==> config.mk <==
export PLATFORM = ihp-sg13g2
export DESIGN_NAME = mac_check_engine_flat
export DESIGN_NICKNAME = d
export VERILOG_FILES = /design/src/rtl/mac_check_pkg.sv /design/src/rtl/mac_check_engine_if.sv /design/src/rtl/mac_check_lfsr.sv /design/src/rtl/mac_check_engine.sv /design/src/flat_wrapper.sv
export SDC_FILE = /design/constraint.sdc
export NUM_CORES = 1
export LEC_CHECK = 0
export BUFFER_PORTS_ARGS = -buffer_cell sg13g2_buf_2
export CAP_MARGIN = 10
export CORE_MARGIN = 22
export CORE_UTILIZATION = 50
export DETAILED_ROUTE_END_ITERATION = 16
export HOLD_SLACK_MARGIN = 0.15
export PLACE_DENSITY = 0.77
export SYNTH_ARGS = -nofsm -noshare
export SYNTH_HDL_FRONTEND = slang
export SYNTH_SLANG_ARGS = --single-unit
export TNS_END_PERCENT = 20
==> constraint.sdc <==
create_clock -name clk -period 2 [get_ports clk]
set_input_delay 0.4 -clock clk [delete_from_list [all_inputs] [get_ports clk]]
set_output_delay 0.4 -clock clk [all_outputs]
set_load 0.02 [all_outputs]
==> src/rtl/mac_check_pkg.sv <==
// Shared types and constants for the MAC check engine: FSM states, stimulus
// edge-case modes and the Galois LFSR step/seed helpers.
package mac_check_pkg;

    typedef enum logic [2:0] {
        ST_IDLE,
        ST_WARMUP,
        ST_RUN,
        ST_DONE_PASS,
        ST_DONE_FAIL
    } state_t;

    localparam logic [2:0] EC_RANDOM = 3'd0;
    localparam logic [2:0] EC_A_ZERO = 3'd1;
    localparam logic [2:0] EC_A_ONES = 3'd2;
    localparam logic [2:0] EC_B_ZERO = 3'd3;
    localparam logic [2:0] EC_B_ONES = 3'd4;

    localparam logic [31:0] LFSR_TAPS = 32'h8020_0003;

    // Right-shifting Galois form: the bit shifted out selects the tap XOR.
    function automatic logic [31:0] lfsr_step(input logic [31:0] s);
        return s[0] ? ((s >> 1) ^ LFSR_TAPS) : (s >> 1);
    endfunction

    // Per-operand seed: rotate left by operand index; an all-zero seed would lock up.
    function automatic logic [31:0] lfsr_seed(input logic [31:0] seed, input int unsigned k);
        int unsigned sh;
        logic [31:0] r;
        sh = k % 32;
        r  = (sh == 0) ? seed : ((seed << sh) | (seed >> (32 - sh)));
        return (r == 32'd0) ? 32'd1 : r;
    endfunction

endpackage

==> src/rtl/mac_check_engine_if.sv <==
// Control, stimulus and result bundle between a test controller (master)
// and the MAC check engine (slave).
interface mac_check_engine_if #(
    parameter int NUM_CH    = 4,
    parameter int MIN_WIDTH = 8,
    parameter int ACC_WIDTH = 32,
    parameter int CNT_WIDTH = 32
);
    logic                        cset;
    logic                        start;
    logic [CNT_WIDTH-1:0]        num_tests;
    logic [2:0]                  edgecase;
    logic [31:0]                 seed;
    logic [NUM_CH*ACC_WIDTH-1:0] dut_out;
    logic [NUM_CH*ACC_WIDTH-1:0] golden_out;
    logic [NUM_CH*MIN_WIDTH-1:0] a_out;
    logic [NUM_CH*MIN_WIDTH-1:0] b_out;
    logic                        busy;
    logic                        pass;
    logic                        fail;
    logic [CNT_WIDTH-1:0]        test_cnt;
    logic [CNT_WIDTH-1:0]        err_cnt;
    logic [CNT_WIDTH-1:0]        fail_test;
    logic [NUM_CH-1:0]           fail_mask;

    modport master (
        output cset, start, num_tests, edgecase, seed, dut_out, golden_out,
        input  a_out, b_out, busy, pass, fail, test_cnt, err_cnt, fail_test, fail_mask
    );

    modport slave (
        input  cset, start, num_tests, edgecase, seed, dut_out, golden_out,
        output a_out, b_out, busy, pass, fail, test_cnt, err_cnt, fail_test, fail_mask
    );
endinterface

==> src/rtl/mac_check_lfsr.sv <==
// 32-bit Galois LFSR with load, advance and hold; resets to state 1.
module mac_check_lfsr
    import mac_check_pkg::*;
(
    input  logic        clk,
    input  logic        reset,
    input  logic        load,
    input  logic        advance,
    input  logic [31:0] load_value,
    output logic [31:0] state
);
    logic [31:0] state_reg;

    always_ff @(posedge clk) begin
        if (reset) begin
            state_reg <= 32'd1;
        end else if (load) begin
            state_reg <= load_value;
        end else if (advance) begin
            state_reg <= lfsr_step(state_reg);
        end
    end

    assign state = state_reg;
endmodule

==> src/rtl/mac_check_engine.sv <==
// MAC check engine: drives LFSR stimulus, compares DUT against golden outputs
// and reports pass/fail. Option macro: MAC_CHECK_STOP_ON_FAIL_EN (end run on first mismatch).
module mac_check_engine
    import mac_check_pkg::*;
#(
    parameter int NUM_CH    = 4,
    parameter int MIN_WIDTH = 8,
    parameter int ACC_WIDTH = 32,
    parameter int DELAY     = 2,
    parameter int CNT_WIDTH = 32
) (
    input  logic              clk,
    input  logic              reset,
    mac_check_engine_if.slave bus
);
    localparam int NUM_OPS = 2 * NUM_CH;
    localparam logic [3:0] WARM_LAST = (DELAY > 0) ? 4'(DELAY - 1) : 4'd0;

    state_t                 state_reg, state_next;
    logic [CNT_WIDTH-1:0]   num_tests_reg, test_cnt_reg, err_cnt_reg, fail_test_reg;
    logic [CNT_WIDTH-1:0]   test_cnt_inc, err_cnt_inc;
    logic [2:0]             mode_reg, mode_sel;
    logic [3:0]             warm_cnt_reg;
    logic [NUM_CH-1:0]      fail_mask_reg, mismatch_mask;
    logic                   start_ok, advance, compare, mismatch, last_compare, stop_early;
    logic [31:0]            lfsr_state [NUM_OPS];
    logic [MIN_WIDTH-1:0]   stim_reg   [NUM_OPS];

    assign start_ok = !bus.cset && bus.start &&
                      (state_reg == ST_IDLE || state_reg == ST_DONE_PASS || state_reg == ST_DONE_FAIL);
    assign advance  = !bus.cset && (state_reg == ST_WARMUP || state_reg == ST_RUN);
    assign compare  = !bus.cset && (state_reg == ST_RUN);
    assign mismatch = |mismatch_mask;
    assign mode_sel = start_ok ? bus.edgecase : mode_reg;

    assign test_cnt_inc = (&test_cnt_reg) ? test_cnt_reg : test_cnt_reg + 1'b1;
    assign err_cnt_inc  = (&err_cnt_reg)  ? err_cnt_reg  : err_cnt_reg + 1'b1;
    assign last_compare = (test_cnt_inc == num_tests_reg);

`ifdef MAC_CHECK_STOP_ON_FAIL_EN
    assign stop_early = mismatch;
`else
    assign stop_early = 1'b0;
`endif

    always_ff @(posedge clk) begin
        if (reset) begin
            state_reg <= ST_IDLE;
        end else begin
            state_reg <= state_next;
        end
    end

    always_comb begin
        state_next = state_reg;
        case (state_reg)
            ST_IDLE, ST_DONE_PASS, ST_DONE_FAIL: begin
                if (start_ok) begin
                    if (bus.num_tests == '0) state_next = ST_DONE_PASS;
                    else if (DELAY == 0)     state_next = ST_RUN;
                    else                     state_next = ST_WARMUP;
                end
            end
            ST_WARMUP: begin
                if (advance && warm_cnt_reg == WARM_LAST) state_next = ST_RUN;
            end
            ST_RUN: begin
                if (compare && (stop_early || last_compare))
                    state_next = (err_cnt_reg == '0 && !mismatch) ? ST_DONE_PASS : ST_DONE_FAIL;
            end
            default: state_next = ST_IDLE;
        endcase
    end

    always_ff @(posedge clk) begin
        if (reset) begin
            num_tests_reg <= '0;
            mode_reg      <= EC_RANDOM;
            warm_cnt_reg  <= '0;
            test_cnt_reg  <= '0;
            err_cnt_reg   <= '0;
            fail_test_reg <= '0;
            fail_mask_reg <= '0;
        end else if (start_ok) begin
            num_tests_reg <= bus.num_tests;
            mode_reg      <= bus.edgecase;
            warm_cnt_reg  <= '0;
            test_cnt_reg  <= '0;
            err_cnt_reg   <= '0;
            fail_test_reg <= '0;
            fail_mask_reg <= '0;
        end else begin
            if (advance && state_reg == ST_WARMUP) warm_cnt_reg <= warm_cnt_reg + 1'b1;
            if (compare) begin
                test_cnt_reg <= test_cnt_inc;
                if (mismatch) begin
                    err_cnt_reg <= err_cnt_inc;
                    // err_cnt still zero means this is the first mismatch of the run
                    if (err_cnt_reg == '0) begin
                        fail_test_reg <= test_cnt_inc;
                        fail_mask_reg <= mismatch_mask;
                    end
                end
            end
        end
    end

    // Operand k: even k is A of channel k/2, odd k is B. The stimulus register
    // always mirrors the low bits of its LFSR's current state unless overridden.
    for (genvar gi = 0; gi < NUM_OPS; gi++) begin : g_op
        localparam bit IS_A = (gi % 2) == 0;
        logic [31:0]          seed_k, src;
        logic [MIN_WIDTH-1:0] op_next;

        assign seed_k = lfsr_seed(bus.seed, gi);
        assign src    = start_ok ? seed_k : lfsr_step(lfsr_state[gi]);

        mac_check_lfsr u_lfsr (
            .clk        (clk),
            .reset      (reset),
            .load       (start_ok),
            .advance    (advance),
            .load_value (seed_k),
            .state      (lfsr_state[gi])
        );

        if (MIN_WIDTH < 32) begin : g_hi
            logic unused_hi;
            assign unused_hi = ^src[31:MIN_WIDTH];
        end

        always_comb begin
            op_next = src[MIN_WIDTH-1:0];
            if (mode_sel == EC_RANDOM)                   op_next = src[MIN_WIDTH-1:0];
            else if (IS_A && mode_sel == EC_A_ZERO)      op_next = '0;
            else if (IS_A && mode_sel == EC_A_ONES)      op_next = '1;
            else if (!IS_A && mode_sel == EC_B_ZERO)     op_next = '0;
            else if (!IS_A && mode_sel == EC_B_ONES)     op_next = '1;
        end

        always_ff @(posedge clk) begin
            if (reset) begin
                stim_reg[gi] <= '0;
            end else if (start_ok || advance) begin
                stim_reg[gi] <= op_next;
            end
        end
    end

    for (genvar gi = 0; gi < NUM_CH; gi++) begin : g_ch
        assign mismatch_mask[gi] = bus.dut_out[gi*ACC_WIDTH +: ACC_WIDTH] !=
                                   bus.golden_out[gi*ACC_WIDTH +: ACC_WIDTH];
        assign bus.a_out[gi*MIN_WIDTH +: MIN_WIDTH] = stim_reg[2*gi];
        assign bus.b_out[gi*MIN_WIDTH +: MIN_WIDTH] = stim_reg[2*gi+1];
    end

    assign bus.busy      = (state_reg == ST_WARMUP) || (state_reg == ST_RUN);
    assign bus.pass      = (state_reg == ST_DONE_PASS);
    assign bus.fail      = (state_reg == ST_DONE_FAIL);
    assign bus.test_cnt  = test_cnt_reg;
    assign bus.err_cnt   = err_cnt_reg;
    assign bus.fail_test = fail_test_reg;
    assign bus.fail_mask = fail_mask_reg;
endmodule

==> src/flat_wrapper.sv <==
// flat-port wrapper written by rule: the top's interface ports become plain ports
module mac_check_engine_flat import mac_check_pkg::*;
#(
    parameter int NUM_CH    = 4,
    parameter int MIN_WIDTH = 8,
    parameter int ACC_WIDTH = 32,
    parameter int DELAY     = 2,
    parameter int CNT_WIDTH = 32
)
  (clk, reset, bus_cset, bus_start, bus_num_tests, bus_edgecase, bus_seed, bus_dut_out, bus_golden_out, bus_a_out, bus_b_out, bus_busy, bus_pass, bus_fail, bus_test_cnt, bus_err_cnt, bus_fail_test, bus_fail_mask);
  mac_check_engine_if #(.NUM_CH(NUM_CH), .MIN_WIDTH(MIN_WIDTH), .ACC_WIDTH(ACC_WIDTH), .CNT_WIDTH(CNT_WIDTH)) bus_i ();
  input  logic clk;
  input  logic reset;
  input wire logic [$bits(bus_i.cset)-1:0] bus_cset;
  input wire logic [$bits(bus_i.start)-1:0] bus_start;
  input wire logic [$bits(bus_i.num_tests)-1:0] bus_num_tests;
  input wire logic [$bits(bus_i.edgecase)-1:0] bus_edgecase;
  input wire logic [$bits(bus_i.seed)-1:0] bus_seed;
  input wire logic [$bits(bus_i.dut_out)-1:0] bus_dut_out;
  input wire logic [$bits(bus_i.golden_out)-1:0] bus_golden_out;
  output wire logic [$bits(bus_i.a_out)-1:0] bus_a_out;
  output wire logic [$bits(bus_i.b_out)-1:0] bus_b_out;
  output wire logic [$bits(bus_i.busy)-1:0] bus_busy;
  output wire logic [$bits(bus_i.pass)-1:0] bus_pass;
  output wire logic [$bits(bus_i.fail)-1:0] bus_fail;
  output wire logic [$bits(bus_i.test_cnt)-1:0] bus_test_cnt;
  output wire logic [$bits(bus_i.err_cnt)-1:0] bus_err_cnt;
  output wire logic [$bits(bus_i.fail_test)-1:0] bus_fail_test;
  output wire logic [$bits(bus_i.fail_mask)-1:0] bus_fail_mask;
  assign bus_i.cset = bus_cset;
  assign bus_i.start = bus_start;
  assign bus_i.num_tests = bus_num_tests;
  assign bus_i.edgecase = bus_edgecase;
  assign bus_i.seed = bus_seed;
  assign bus_i.dut_out = bus_dut_out;
  assign bus_i.golden_out = bus_golden_out;
  assign bus_a_out = bus_i.a_out;
  assign bus_b_out = bus_i.b_out;
  assign bus_busy = bus_i.busy;
  assign bus_pass = bus_i.pass;
  assign bus_fail = bus_i.fail;
  assign bus_test_cnt = bus_i.test_cnt;
  assign bus_err_cnt = bus_i.err_cnt;
  assign bus_fail_test = bus_i.fail_test;
  assign bus_fail_mask = bus_i.fail_mask;
  mac_check_engine #(.NUM_CH(NUM_CH), .MIN_WIDTH(MIN_WIDTH), .ACC_WIDTH(ACC_WIDTH), .DELAY(DELAY), .CNT_WIDTH(CNT_WIDTH)) u_core (.clk(clk), .reset(reset), .bus(bus_i));
endmodule
* Word-level counts from Yosys, hierarchy flattened
Memories as Yosys holds them, arrays and structs flattened.
Cells that the tools add are included.
** Word-level totals
- Flip-flop bits (word level) :: 398
- Latch bits :: 0
- Bits in writable memories :: 64
- ROM bits :: 0
- Input port bits :: 327
- Word-level logic and storage cells :: 181
- Memories kept :: 1
** Cells by class
- Add/subtract/negate cells :: 3
- Multiply operators :: 0
- Divide/modulo/power cells :: 0
- Magnitude comparators :: 0
- Equal/unequal tests :: 17
- Shift-type cells :: 0
- Mux-type cells :: 85
- Bitwise logic cells :: 24
- Reductions and logical operators :: 35
** Memories
- u_core.stim_reg :: words 8, width 8, rd ports 8, clocked after Yosys merged registers in 0, wr ports 8, line mac_check_engine.sv:27 : logic [MIN_WIDTH-1:0] stim_reg [NUM_OPS];
** Operators with widths (number)
- 2-to-1 mux 32 bit :: 33
- logical NOT 32 bit :: 10
- 2-to-1 mux 8 bit :: 40
- inequality test 32 bit :: 4
- adder 32 x 1 -> 32 bit, second input constant :: 2
- AND reduction 32 bit :: 2
- == test 32 bit :: 1
- inverter 3 -> 4 bit :: 8
- OR 32 x 1 -> 32 bit :: 1
- OR 32 x 2 -> 32 bit :: 1
- OR 32 x 3 -> 32 bit :: 1
- OR 32 x 4 -> 32 bit :: 1
- OR 32 x 5 -> 32 bit :: 1
- OR 32 x 6 -> 32 bit :: 1
- OR 32 x 7 -> 32 bit :: 1
- 2-to-1 mux 3 bit :: 5
- == test 3 x 2 -> 1 bit, second input constant :: 4
- case mux 3 bit (3 select lines) :: 1
- AND reduction 3 bit :: 3
- logical AND 1 bit :: 8
- OR 1 bit :: 8
- == test 3 x 1 -> 1 bit, second input constant :: 2
- == test 3 bit, second input constant :: 2
- logical NOT 3 bit :: 2
- 13 further kinds :: 22

* Depth between registers and ports, before layout
Gate-level depths: netlist (run 1).
- Depth in word-level cells :: 10
- Mapped depth :: 14
- Depth with buffers taken out :: 9

* Hierarchy
Synthesis (run 1) repeated with hierarchy kept, for this count alone.
** Second synthesis, totals
- Cell total of the unflattened synthesis :: 3124
- Area, all modules :: 53506.5 um^2
** By module, submodules not included
- mac_check_lfsr :: instances 8, cells an instance 180, area each 3570.7 um^2, sequential area each 1567.6 um^2
- mac_check_engine :: instances 1, cells an instance 1684, area each 24940.6 um^2, sequential area each 10091.7 um^2

* Worst setup path before layout (run 1)
Ideal clock, no wire load.
- Kind :: register -> register
- Start :: register u_core.test_cnt_reg[20], in the netlist u_core.bus.test_cnt[20]
- End :: register u_core.state_reg[1]
- Arrival :: 1.885 ns
- Required time :: 1.881 ns
- Setup slack :: -0.004 ns
- Stages on the path, launching flop included :: 13
- Clock period less this slack :: 2.004 ns
- Cell sequence :: dfrbpq_1 > buf_8 > nand4_1 > buf_4 > nor4_2 > and4_1 > buf_1 > mux2_1 > a22oi_1 > and4_1 > nand4_1 > or2_1 > a21o_1
** On the way
- Longest elaborated chain between the ends :: 6
** RTL lines
- from (decl) :: line mac_check_engine.sv:20 : logic [CNT_WIDTH-1:0] num_tests_reg, test_cnt_reg, err_cnt_reg, fail_test_reg;
- from (signal assigned) :: line mac_check_engine.sv:95 : test_cnt_reg <= test_cnt_inc;
- adder 32 x 1 -> 32 bit / AND reduction 32 bit (equally long branches) :: line mac_check_engine.sv:36 : assign test_cnt_inc = (&test_cnt_reg) ? test_cnt_reg : test_cnt_reg + 1'b1;
- 2-to-1 mux 32 bit (*) :: line mac_check_engine.sv:36
- == test 32 bit (*) :: line mac_check_engine.sv:38 : assign last_compare = (test_cnt_inc == num_tests_reg);
- logical AND 1 bit (*) :: line mac_check_engine.sv:68 : if (compare && (stop_early || last_compare))
- inequality test 2 bit (no line) (*)
- AND reduction 3 bit (no line) (*)
- to (signal assigned) :: line mac_check_engine.sv:50 : state_reg <= state_next;
- to (decl) :: line mac_check_engine.sv:19 : state_t state_reg, state_next;
Every way passes the cells marked *; elsewhere a longest branch is shown, timed or not.
A chain may end at the register's enable or synchronous reset.

* Worst setup path after layout (run 1)
- Start :: register u_core.test_cnt_reg[3], in the netlist u_core.bus.test_cnt[3]
- End :: register u_core.state_reg[1]
Same word-level chain as after synthesis.

==> results of run 1 <==
==> metal layers <==
metal | part of all wire, % | global-route usage, % | wire length, um
Metal5 | 0.34 | 0.0996 | 378
Metal4 | 3.7 | 0.347 | 4170
Metal3 | 46 | 20.1 | 51200
Metal2 | 50 | 29.1 | 56400
==> repair_timing <==
item,CTS,global route
pin swaps,10,16
resized for setup,3,9
setup endpoints to repair,3,63
setup buffers,6,13
==> where the power goes <==
part	internal (mW)	switching [mW]
clock	5.88	2.87
sequential	13.3	0.243
combinational	1.07	1.69
total	20.2	4.81
==> placed cells by master, fill, tap and decap left out, types with 9 or more instances in the layout <==
cell type / synthesis / layout
a21o_1: 70 / 70
mux2_1: 9 / 9
buf_8: 6 / 19
nand2b_1: 25 / 25
nor4_1: 77 / 75
nand4_1: 53 / 53
nand2_1: 360 / 359
and3_1: 15 / 15
inv_1: 56 / 56
buf_16: 0 / 82
and4_1: 15 / 15
dfrbpq_1: 462 / 462
buf_4: 12 / 11
nand3_1: 34 / 34
tiehi: 1 / 462
a21oi_1: 436 / 436
and2_1: 53 / 53
xor2_1: 157 / 157
a221oi_1: 12 / 12
nor3_1: 52 / 51
nor2_1: 132 / 131
a22oi_1: 18 / 18
xnor2_1: 65 / 65
o21ai_1: 290 / 290
buf_2: 72 / 550
buf_1: 210 / 333
==> worst max-delay path, stage by stage (launching register included) <==
cell and delay, ns:
dfrbpq_1 0.18, nand4_1 0.14, buf_4 0.12, nor4_2 0.15
buf_8 0.14, nand4_1 0.17, xnor2_1 0.18, a221oi_1 0.19
and4_1 0.18, nand4_1 0.16, buf_4 0.13, or2_1 0.12
a21o_1 0.12
==> cell type report <==
class	instances	area (sq um)
clock inverters	1	7.26
tie cells	462	3350
flip-flops and latches	462	22600
clock buffers	81	3670
repair buffers	914	8060
inverters	56	305
fillers	4346	30700
multi-input cells	1916	18700
==> logic make-up after synthesis <==
| family | after synthesis | synth area share, % |
|---|---|---|
| other | 1 | 0.0165 |
| DFF | 462 | 51.3 |
| xor gates and xnor gates | 222 | 7.31 |
| muxes | 9 | 0.370 |
| buffers and inverters | 356 | 6.34 |
| AOI/OAI and AO/OA | 826 | 17.8 |
| and+or+nand+nor | 859 | 16.9 |
==> path summary, 6_finish.rpt <==
path,endpoint,slack [ns],depth (start not counted)
worst max-delay path,u_core.state_reg[1],-0.08,12
worst max register to register,u_core.state_reg[1],-0.08,12
worst min-delay path,u_core.num_tests_reg[23],0.26,3
worst min register to register,u_core.g_op[0].u_lfsr.state[16],0.28,2
==> metrics by stage <==
step                hold slack [ns]  cells  utilization [%]  TNS (ns)
floorplan                     0.263   3196                -         0
CTS                           0.221   3879             64.7   -0.0182
global placement              0.271   3790             60.4    -12.61
finish                        0.264   3892             64.9    -0.164
detailed placement            0.276   3791             60.4    -12.82
global route                  0.224   3892             64.9    -0.358
==> results.py, run 1 <==
metrics = {
    "outcome": {
        "status": "finished with violations",
        "violations": "fanout limit, setup timing",
    },
    "floorplan": {
        "dieArea_sq_um": 116000,
        "core-area_sq_um": 87500,
        "dieHeight_um": 341,
        "rows": 78,
        "start_util_pct": 50.4,
        "nWellTaps": 0,
        "boundaryPins": 494,
        "fp.dieW_um": 341,
    },
    "sta": {
        "clock.fmax_ghz": 0.481,
        "fin_ws_ns": -0.0779,
        "slew_violations": 0,
        "setup_viol": 3,
        "worst_slew_margin_rel_pct": 88.2,
        "tightest_slew_ns": 0.296,
        "skew_ns": 0.00989,
        "fin_crit_sh_pct": 104,
        "period_needed_ns": 2.08,
        "rsz0062_at_grt": "yes",
        "drv_fanout": 1,
        "hold_violations": 0,
    },
    "synth": {
        "syn-instance-count": 2735,
        "ys_top_cells_by_area": "dfrbpq_1 (51%), a21oi_1 (9.0%), o21ai_1 (6.0%)",
        "ys.flop_type": "dfrbpq_1",
        "synth_area_sq_um": 44100,
        "yosys_warnings": 1,
        "synth_seq_cells": 462,
        "yosysMostFrequentCell": "dfrbpq_1",
        "synth_top_area_share_pct": 51.3,
        "synth.distinct_cells": 33,
        "synth_area_leader_cell": "dfrbpq_1",
        "syn_area_per_cell_sq_um": 16.1,
        "synth_commonest_cells": "dfrbpq_1 (462), a21oi_1 (436), nand2_1 (360)",
        "synth_seq_area_share_pct": 51.3,
    },
    "route": {
        "drc_errors": 0,
        "finalWirelength_mm": 112,
        "routed-via-count": 22504,
        "drtAntennaViolNets": 0,
        "vias_per_cell": 5.78,
        "firstDrtPassIters": 5,
        "avgRoutedWirePerCell_um": 28.8,
        "drt_iter0_markers": 1373,
    },
    "global_routing": {
        "grt_pass1_wl_mm": 165,
        "grt_max_degree": 17,
        "grt_overflow": 0,
        "grt_pass1_vias": 22456,
        "track_usage_pct": 12.2,
        "antenna_found_initial": 0,
    },
    "setup_path": {
        "crit_path_start_kind": "flip-flop",
        "critPathKind": "flip-flop to flip-flop",
        "cp-startpoint": "u_core.bus.test_cnt[3]",
        "worstPathRequired_ns": 2.20,
        "worstPathArrival_ns": 2.28,
        "cp_max_fo": 7,
        "r2r-start": "u_core.bus.test_cnt[3]",
        "end_kind": "flip-flop",
    },
    "cts": {
        "cts_num_sinks": 462,
        "cts_tree": "done",
        "cts_made_buffers": 75,
        "clk_path_buf_depth": 3,
        "htree_num_levels": 4,
        "path_clk_slew_ns": 0.02,
        "cts_hold_buf": 0,
        "cts-root-buf": "buf_16",
        "clk_latency_ns": 0.32,
    },
    "min_path": {
        "min_from": "bus_num_tests[23]",
        "hold_class": "primary input to flip-flop",
    },
    "finish": {
        "syn_to_final_growth_pct": 28.6,
        "largest_reg_flops": 256,
        "final_net_count": 4214,
        "stdcell_area_sq_um": 56700,
        "num_antenna_cells": 0,
        "layout-drive-gt1-share_pct": 17.4,
    },
    "placement": {
        "io_buffers": 493,
        "dpl.hpwl_mm": 92.1,
        "place_congestion": 0.707,
        "placed_cell_area_sq_um": 52900,
        "place_ws_ns": -0.330,
    },
    "power_and_ir_drop": {
        "power.total_mw": 25.0,
        "leakage_nw": 2270,
        "powerDensity_nw_per_um2": 441,
        "ir_worst_vdd_mv": 8.34,
    },
    "flow_run": {
        "maxCapViolCount": 0,
    },
}
Power figures use the tool's default switching activity.
==> inputs of run 2 (changes only) <==
--- a/config.mk
+++ b/config.mk
@@ -10,6 +10,7 @@
 export CORE_MARGIN = 22
 export CORE_UTILIZATION = 50
 export DETAILED_ROUTE_END_ITERATION = 16
+export GPL_TIMING_DRIVEN = 0
 export HOLD_SLACK_MARGIN = 0.15
 export PLACE_DENSITY = 0.77
 export SYNTH_ARGS = -nofsm -noshare
==> results.py, run 2 (synthesis gave the netlist of run 1 again) <==
metrics = {
    "power_and_ir_drop": {
        "clock_power_share_pct": 34.6,
        "powerDensity_nw_per_um2": 435,
        "leakage_nw": 2200,
        "p_switching_mw": 5.08,
        "p_comb_share_pct": 12.3,
        "ir_worst_vdd_mv": 21.5,
        "sequentialPowerShare_pct": 53.1,
        "p_int_mw": 20.3,
        "swShare_pct": 20.0,
    },
    "sta": {
        "worst_slew_margin_rel_pct": 86.4,
        "hold_violations": 0,
        "period_needed_ns": 2.25,
        "finalSetupTns_ns": -0.717,
        "rsz0062_at_grt": "yes",
        "fin_ws_ns": -0.247,
        "clock.fmax_ghz": 0.445,
        "tightest_slew_ns": 0.341,
        "drv_fanout": 1,
        "fin_crit_sh_pct": 112,
        "skew_ns": 0.0117,
        "setup_viol": 3,
        "slew_violations": 0,
    },
    "setup_path": {
        "r2r_end": "u_core.state_reg[0]",
        "r2r-start": "u_core.bus.test_cnt[6]",
        "end_kind": "flip-flop",
        "critPathKind": "flip-flop to flip-flop",
        "worstPathArrival_ns": 2.43,
        "worstPathRequired_ns": 2.18,
        "cp_max_fo": 5,
        "ff2ff_path_depth": 14,
        "crit_path_start_kind": "flip-flop",
        "r2r_slack_ns": -0.25,
    },
    "floorplan": {
        "rows": 78,
        "boundaryPins": 494,
        "dieHeight_um": 341,
        "start_util_pct": 50.4,
        "nWellTaps": 0,
        "fp.dieW_um": 341,
        "core-area_sq_um": 87500,
        "dieArea_sq_um": 116000,
    },
    "flow_run": {
        "maxCapViolCount": 0,
    },
    "route": {
        "finalWirelength_mm": 131,
        "firstDrtPassIters": 5,
        "drc_errors": 0,
        "vias_per_cell": 6.01,
        "routed-via-count": 23951,
        "drt_iter0_markers": 1793,
        "drtAntennaViolNets": 0,
        "avgRoutedWirePerCell_um": 32.8,
    },
    "finish": {
        "final_net_count": 4307,
        "layout_commonest_cell": "buf_2",
        "syn_to_final_growth_pct": 32.2,
        "layout-drive-gt1-share_pct": 21.8,
        "fin_cells": 3985,
        "num_antenna_cells": 0,
        "utilization_pct": 66.7,
        "multi_input_area_sq_um": 19000,
        "nFillCells": 4248,
        "seqCellArea_sq_um": 22600,
        "largest_reg_flops": 256,
        "layout_common_cells": "buf_2 (646), tiehi (462), dfrbpq_1 (453)",
    },
    "global_routing": {
        "grt_pass1_wl_mm": 185,
        "grt_pass1_vias": 23091,
        "antenna_found_initial": 0,
        "grt_overflow": 0,
        "track_usage_pct": 14.1,
        "grt_max_degree": 17,
    },
    "outcome": {
        "status": "finished with violations",
        "violations": "fanout limit, setup timing",
    },
    "cts": {
        "cts-root-buf": "buf_16",
        "cts_hold_buf": 0,
        "clk_path_buf_depth": 3,
        "clk_latency_ns": 0.32,
        "cts_made_buffers": 75,
        "htree_num_levels": 4,
        "cts_num_sinks": 462,
        "cts_tree": "done",
        "path_clk_slew_ns": 0.03,
    },
    "min_path": {
        "hold_end": "u_core.num_tests_reg[29]",
        "hold_class": "primary input to flip-flop",
        "hold-path-cell-count": 3,
        "min_from": "bus_num_tests[29]",
    },
    "placement": {
        "io_buffers": 491,
        "dp.cells": 3850,
        "dpl.hpwl_mm": 105,
        "place_congestion": 0.707,
    },
}
run 2: cell types whose count changed in the layout (fill, tap and decap cells not counted), moves of 9 or more:
cell / delta
nor4_1: -18
buf_1: -49
dfrbpq_1: -9
buf_2: +96
nor4_2: +18
dfrbpq_2: +9
buf_4: +46
run 2: per-layer routing:
layer	routed length, um	global-route usage (%)
Metal5	932	0.316
Metal2	62600	33.1
Metal3	57800	22.6
Metal4	9210	1.44
run 2: worst max-delay path: stages (launching register included):
cell and delay, ns:
dfrbpq_1 0.19, buf_2 0.11, nand3_1 0.11, buf_2 0.13, nor4_2 0.15, buf_4 0.14
buf_2 0.10, nand4_1 0.17, xnor2_1 0.18, a221oi_1 0.19, and4_1 0.19, nand4_1 0.11
buf_2 0.12, o21ai_1 0.10, nor2b_1 0.12
run 2: repair_timing:
action / 4_1_cts / 5_1_grt
endpoints found under the setup margin: 429 / 364
setup buffers: 47 / 21
resized for setup: 115 / 156
pin swaps: 34 / 26
run 2: cell type report:
cell class | instances | area share, %
Sequential cell | 462 | 38.9
Multi-Input combinational cell | 1916 | 32.6
Timing Repair Buffer | 720 | 11.5
Clock buffer | 81 | 6.30
Tie cell | 462 | 5.75
Buffer | 287 | 4.41
Inverter | 56 | 0.523
Clock inverter | 1 | 0.0124
run 2: through the flow:
step | worst slack, ns | hold slack, ns | instance area, sq um | power (mW)
after floorplan | 0.0315 | 0.263 | 47500 | 15.1
after global placement | -0.836 | 0.272 | 51900 | 16.2
after detailed placement | -1.09 | 0.277 | 53100 | 16.5
after CTS | -0.152 | 0.238 | 57600 | 25.2
after global routing | -0.359 | 0.245 | 58300 | 26.0
final | -0.247 | 0.270 | 58300 | 25.4
run 2: worst max-delay path by stage:
stage                             from                       end  slack, ns  cells past startpoint
6_report        u_core.bus.test_cnt[6]       u_core.state_reg[0]      -0.25                     14
5_1_grt         u_core.bus.test_cnt[7]       u_core.state_reg[1]      -0.36                     22
4_1_cts         u_core.bus.test_cnt[1]       u_core.state_reg[0]      -0.15                     17
3_5_place_dp    u_core.bus.test_cnt[2]       u_core.state_reg[0]      -1.09                     18
3_3_place_gp           bus_dut_out[53]  u_core.bus.fail_test[23]      -0.84                     13
2_1_floorplan  u_core.bus.test_cnt[15]       u_core.state_reg[1]       0.03                     12
run 2: power groups by stage:
stage               registers (mW)  logic (mW)  clock network (mW)
floorplan                     13.6        1.53                   0
detailed placement            13.6        2.89                   0
finish                        13.5        3.13                8.77
global placement              13.5        2.66                   0
global route                  13.5        3.38                9.09
CTS                           13.5        2.95                8.76
==> inputs of run 3 (changes only) <==
--- a/config.mk
+++ b/config.mk
@@ -8,11 +8,12 @@
 export BUFFER_PORTS_ARGS = -buffer_cell sg13g2_buf_2
 export CAP_MARGIN = 10
 export CORE_MARGIN = 22
-export CORE_UTILIZATION = 50
+export CORE_UTILIZATION = 47
+export CTS_BUF_LIST = sg13g2_buf_2 sg13g2_buf_4 sg13g2_buf_8
 export DETAILED_ROUTE_END_ITERATION = 16
 export GPL_TIMING_DRIVEN = 0
 export HOLD_SLACK_MARGIN = 0.15
-export PLACE_DENSITY = 0.77
+export PLACE_DENSITY = 0.73
 export SYNTH_ARGS = -nofsm -noshare
 export SYNTH_HDL_FRONTEND = slang
 export SYNTH_SLANG_ARGS = --single-unit
==> results.py, run 3 (synthesis gave the netlist of run 1 again) <==
metrics = {
    "route": {
        "wl_metal2_mm": 62.2,
        "drc_errors": 0,
        "drtAntennaViolNets": 0,
        "firstDrtPassIters": 5,
        "finalWirelength_mm": 131,
        "wl_metal4_mm": 7.55,
        "avgRoutedWirePerCell_um": 32.6,
        "routed-via-count": 23999,
        "vias_per_cell": 5.98,
        "wl_metal3_mm": 59.9,
        "drt_iter0_markers": 1711,
    },
    "placement": {
        "dpl.hpwl_mm": 105,
        "place_congestion": 0.673,
        "dp.cells": 3850,
        "io_buffers": 491,
    },
    "cts": {
        "cts_hold_buf": 0,
        "clk_path_buf_depth": 3,
        "htree_num_levels": 4,
        "cts_num_sinks": 462,
        "cts_tree": "done",
        "clk_latency_ns": 0.36,
        "cts_made_buffers": 76,
        "path_clk_slew_ns": 0.03,
        "cts-root-buf": "buf_8",
    },
    "outcome": {
        "violations": "fanout limit, setup timing",
        "status": "finished with violations",
    },
    "global_routing": {
        "grt_max_degree": 17,
        "grt_pass1_wl_mm": 184,
        "grt_overflow": 0,
        "track_usage_pct": 13.3,
        "grt_pass1_vias": 23109,
        "antenna_found_initial": 0,
    },
    "setup_path": {
        "crit_path_start_kind": "flip-flop",
        "cp-startpoint": "u_core.bus.test_cnt[2]",
        "path_buf_inv": 7,
        "cpPeakStageDelay_ns": 0.23,
        "path_cells": "buf_8 > nand4_1 > buf_4 > buf_8 > or4_1 > buf_2 > buf_1 > nor4_2 > buf_1 > nor3_1 > a221oi_1 > and4_1 > nand4_1 > buf_2 > or2_1 > a21o_1",
        "cp_max_fo": 4,
        "cpMaxStageDelayCell": "or4_1",
        "cpLargestDelayFamily": "simple AND/OR/NAND/NOR gates",
        "end_kind": "flip-flop",
        "r2r-start": "u_core.bus.test_cnt[2]",
        "critPathKind": "flip-flop to flip-flop",
        "worstPathArrival_ns": 2.55,
        "worstPathRequired_ns": 2.24,
    },
    "finish": {
        "seqCellArea_sq_um": 22600,
        "layout_common_cells": "buf_2 (637), tiehi (462), dfrbpq_1 (458)",
        "num_antenna_cells": 0,
        "syn_to_final_growth_pct": 28.8,
        "nFillCells": 4914,
        "final_net_count": 4330,
        "layout-drive-gt1-share_pct": 21.7,
        "layout_commonest_cell": "buf_2",
        "utilization_pct": 61.4,
        "multi_input_area_sq_um": 19000,
        "fin_cells": 4010,
        "largest_reg_flops": 256,
    },
    "sta": {
        "drv_fanout": 1,
        "skew_ns": 0.0147,
        "fin_ws_ns": -0.308,
        "clock.fmax_ghz": 0.433,
        "hold_violations": 0,
        "fin_crit_sh_pct": 115,
        "rsz0062_at_grt": "yes",
        "tightest_slew_ns": 0.353,
        "setup_viol": 3,
        "period_needed_ns": 2.31,
        "worst_slew_margin_rel_pct": 85.9,
        "slew_violations": 0,
    },
    "floorplan": {
        "dieHeight_um": 350,
        "dieArea_sq_um": 123000,
        "boundaryPins": 494,
        "start_util_pct": 47.6,
        "core-area_sq_um": 92600,
        "nWellTaps": 0,
        "rows": 80,
        "fp.dieW_um": 350,
    },
    "power_and_ir_drop": {
        "powerDensity_nw_per_um2": 387,
        "leakage_nw": 2540,
        "ir_worst_vdd_mv": 7.85,
        "power.total_mw": 22.0,
    },
    "min_path": {
        "min_from": "bus_num_tests[30]",
        "hold_class": "primary input to flip-flop",
    },
    "flow_run": {
        "maxCapViolCount": 0,
    },
}
## run 3: cell types whose count changed in the layout (fill, tap and decap cells not counted), sizes merged
cell,previous run,this run
buf,1088,1110
inv,57,60
## run 3: worst min-delay path, cell delays in order
cell and delay (ns):
buf_2 0.06, nand2_1 0.03, a21oi_1 0.05
## run 3: cell type report
| class | instances | share of cell area [%] |
|---|---|---|
| clock inverter | 4 | 0.0639 |
| sequential | 462 | 39.8 |
| inverter | 56 | 0.536 |
| timing repair buffer | 741 | 12.2 |
| tie | 462 | 5.90 |
| clock buffer | 81 | 3.36 |
| buffer | 288 | 4.57 |
| multi-input combinational | 1916 | 33.5 |
## run 3: layer usage
| layer | share of wire [%] | track usage (%) | vias up |
|---|---|---|---|
| Metal2 | 48 | 31.1 | 11094 |
| Metal1 | - | - | 11794 |
| Metal5 | 0.74 | 0.125 | - |
| Metal3 | 46 | 22.3 | 1029 |
| Metal4 | 5.8 | 0.581 | 82 |
## run 3: stage by stage
stage / hold WS, ns / TNS, ns / setup WS, ns / instance area, sq um
3_3_place_gp: 0.272 / -50.43 / -0.922 / 51900
5_1_grt: 0.184 / -1.80 / -0.443 / 56800
3_5_place_dp: 0.277 / -210.68 / -1.19 / 53100
6_report: 0.227 / -0.875 / -0.308 / 56800
2_1_floorplan: 0.263 / 0 / 0.0315 / 47500
4_1_cts: 0.199 / -1.15 / -0.178 / 56100
## run 3: timing repair
item	CTS	global route
pin swaps	35	28
setup buffers	74	21
cloned	0	0
setup endpoints to repair	435	367
endpoints found under the hold margin	0	0
gates resized for setup	140	132
## run 3: final timing paths
kind | end | slack (ns) | cells after the start
min reg2reg | u_core.g_op[2].u_lfsr.state[5] | 0.28 | 2
min | u_core.num_tests_reg[30] | 0.23 | 3
max reg2reg | u_core.state_reg[1] | -0.31 | 16
max | u_core.state_reg[1] | -0.31 | 16
## run 3: power breakdown
group | switching [mW] | total (mW) | internal (mW)
Sequential | 0.203 | 13.4 | 13.2
Clock | 2.43 | 5.43 | 2.99
Combinational | 1.99 | 3.13 | 1.14
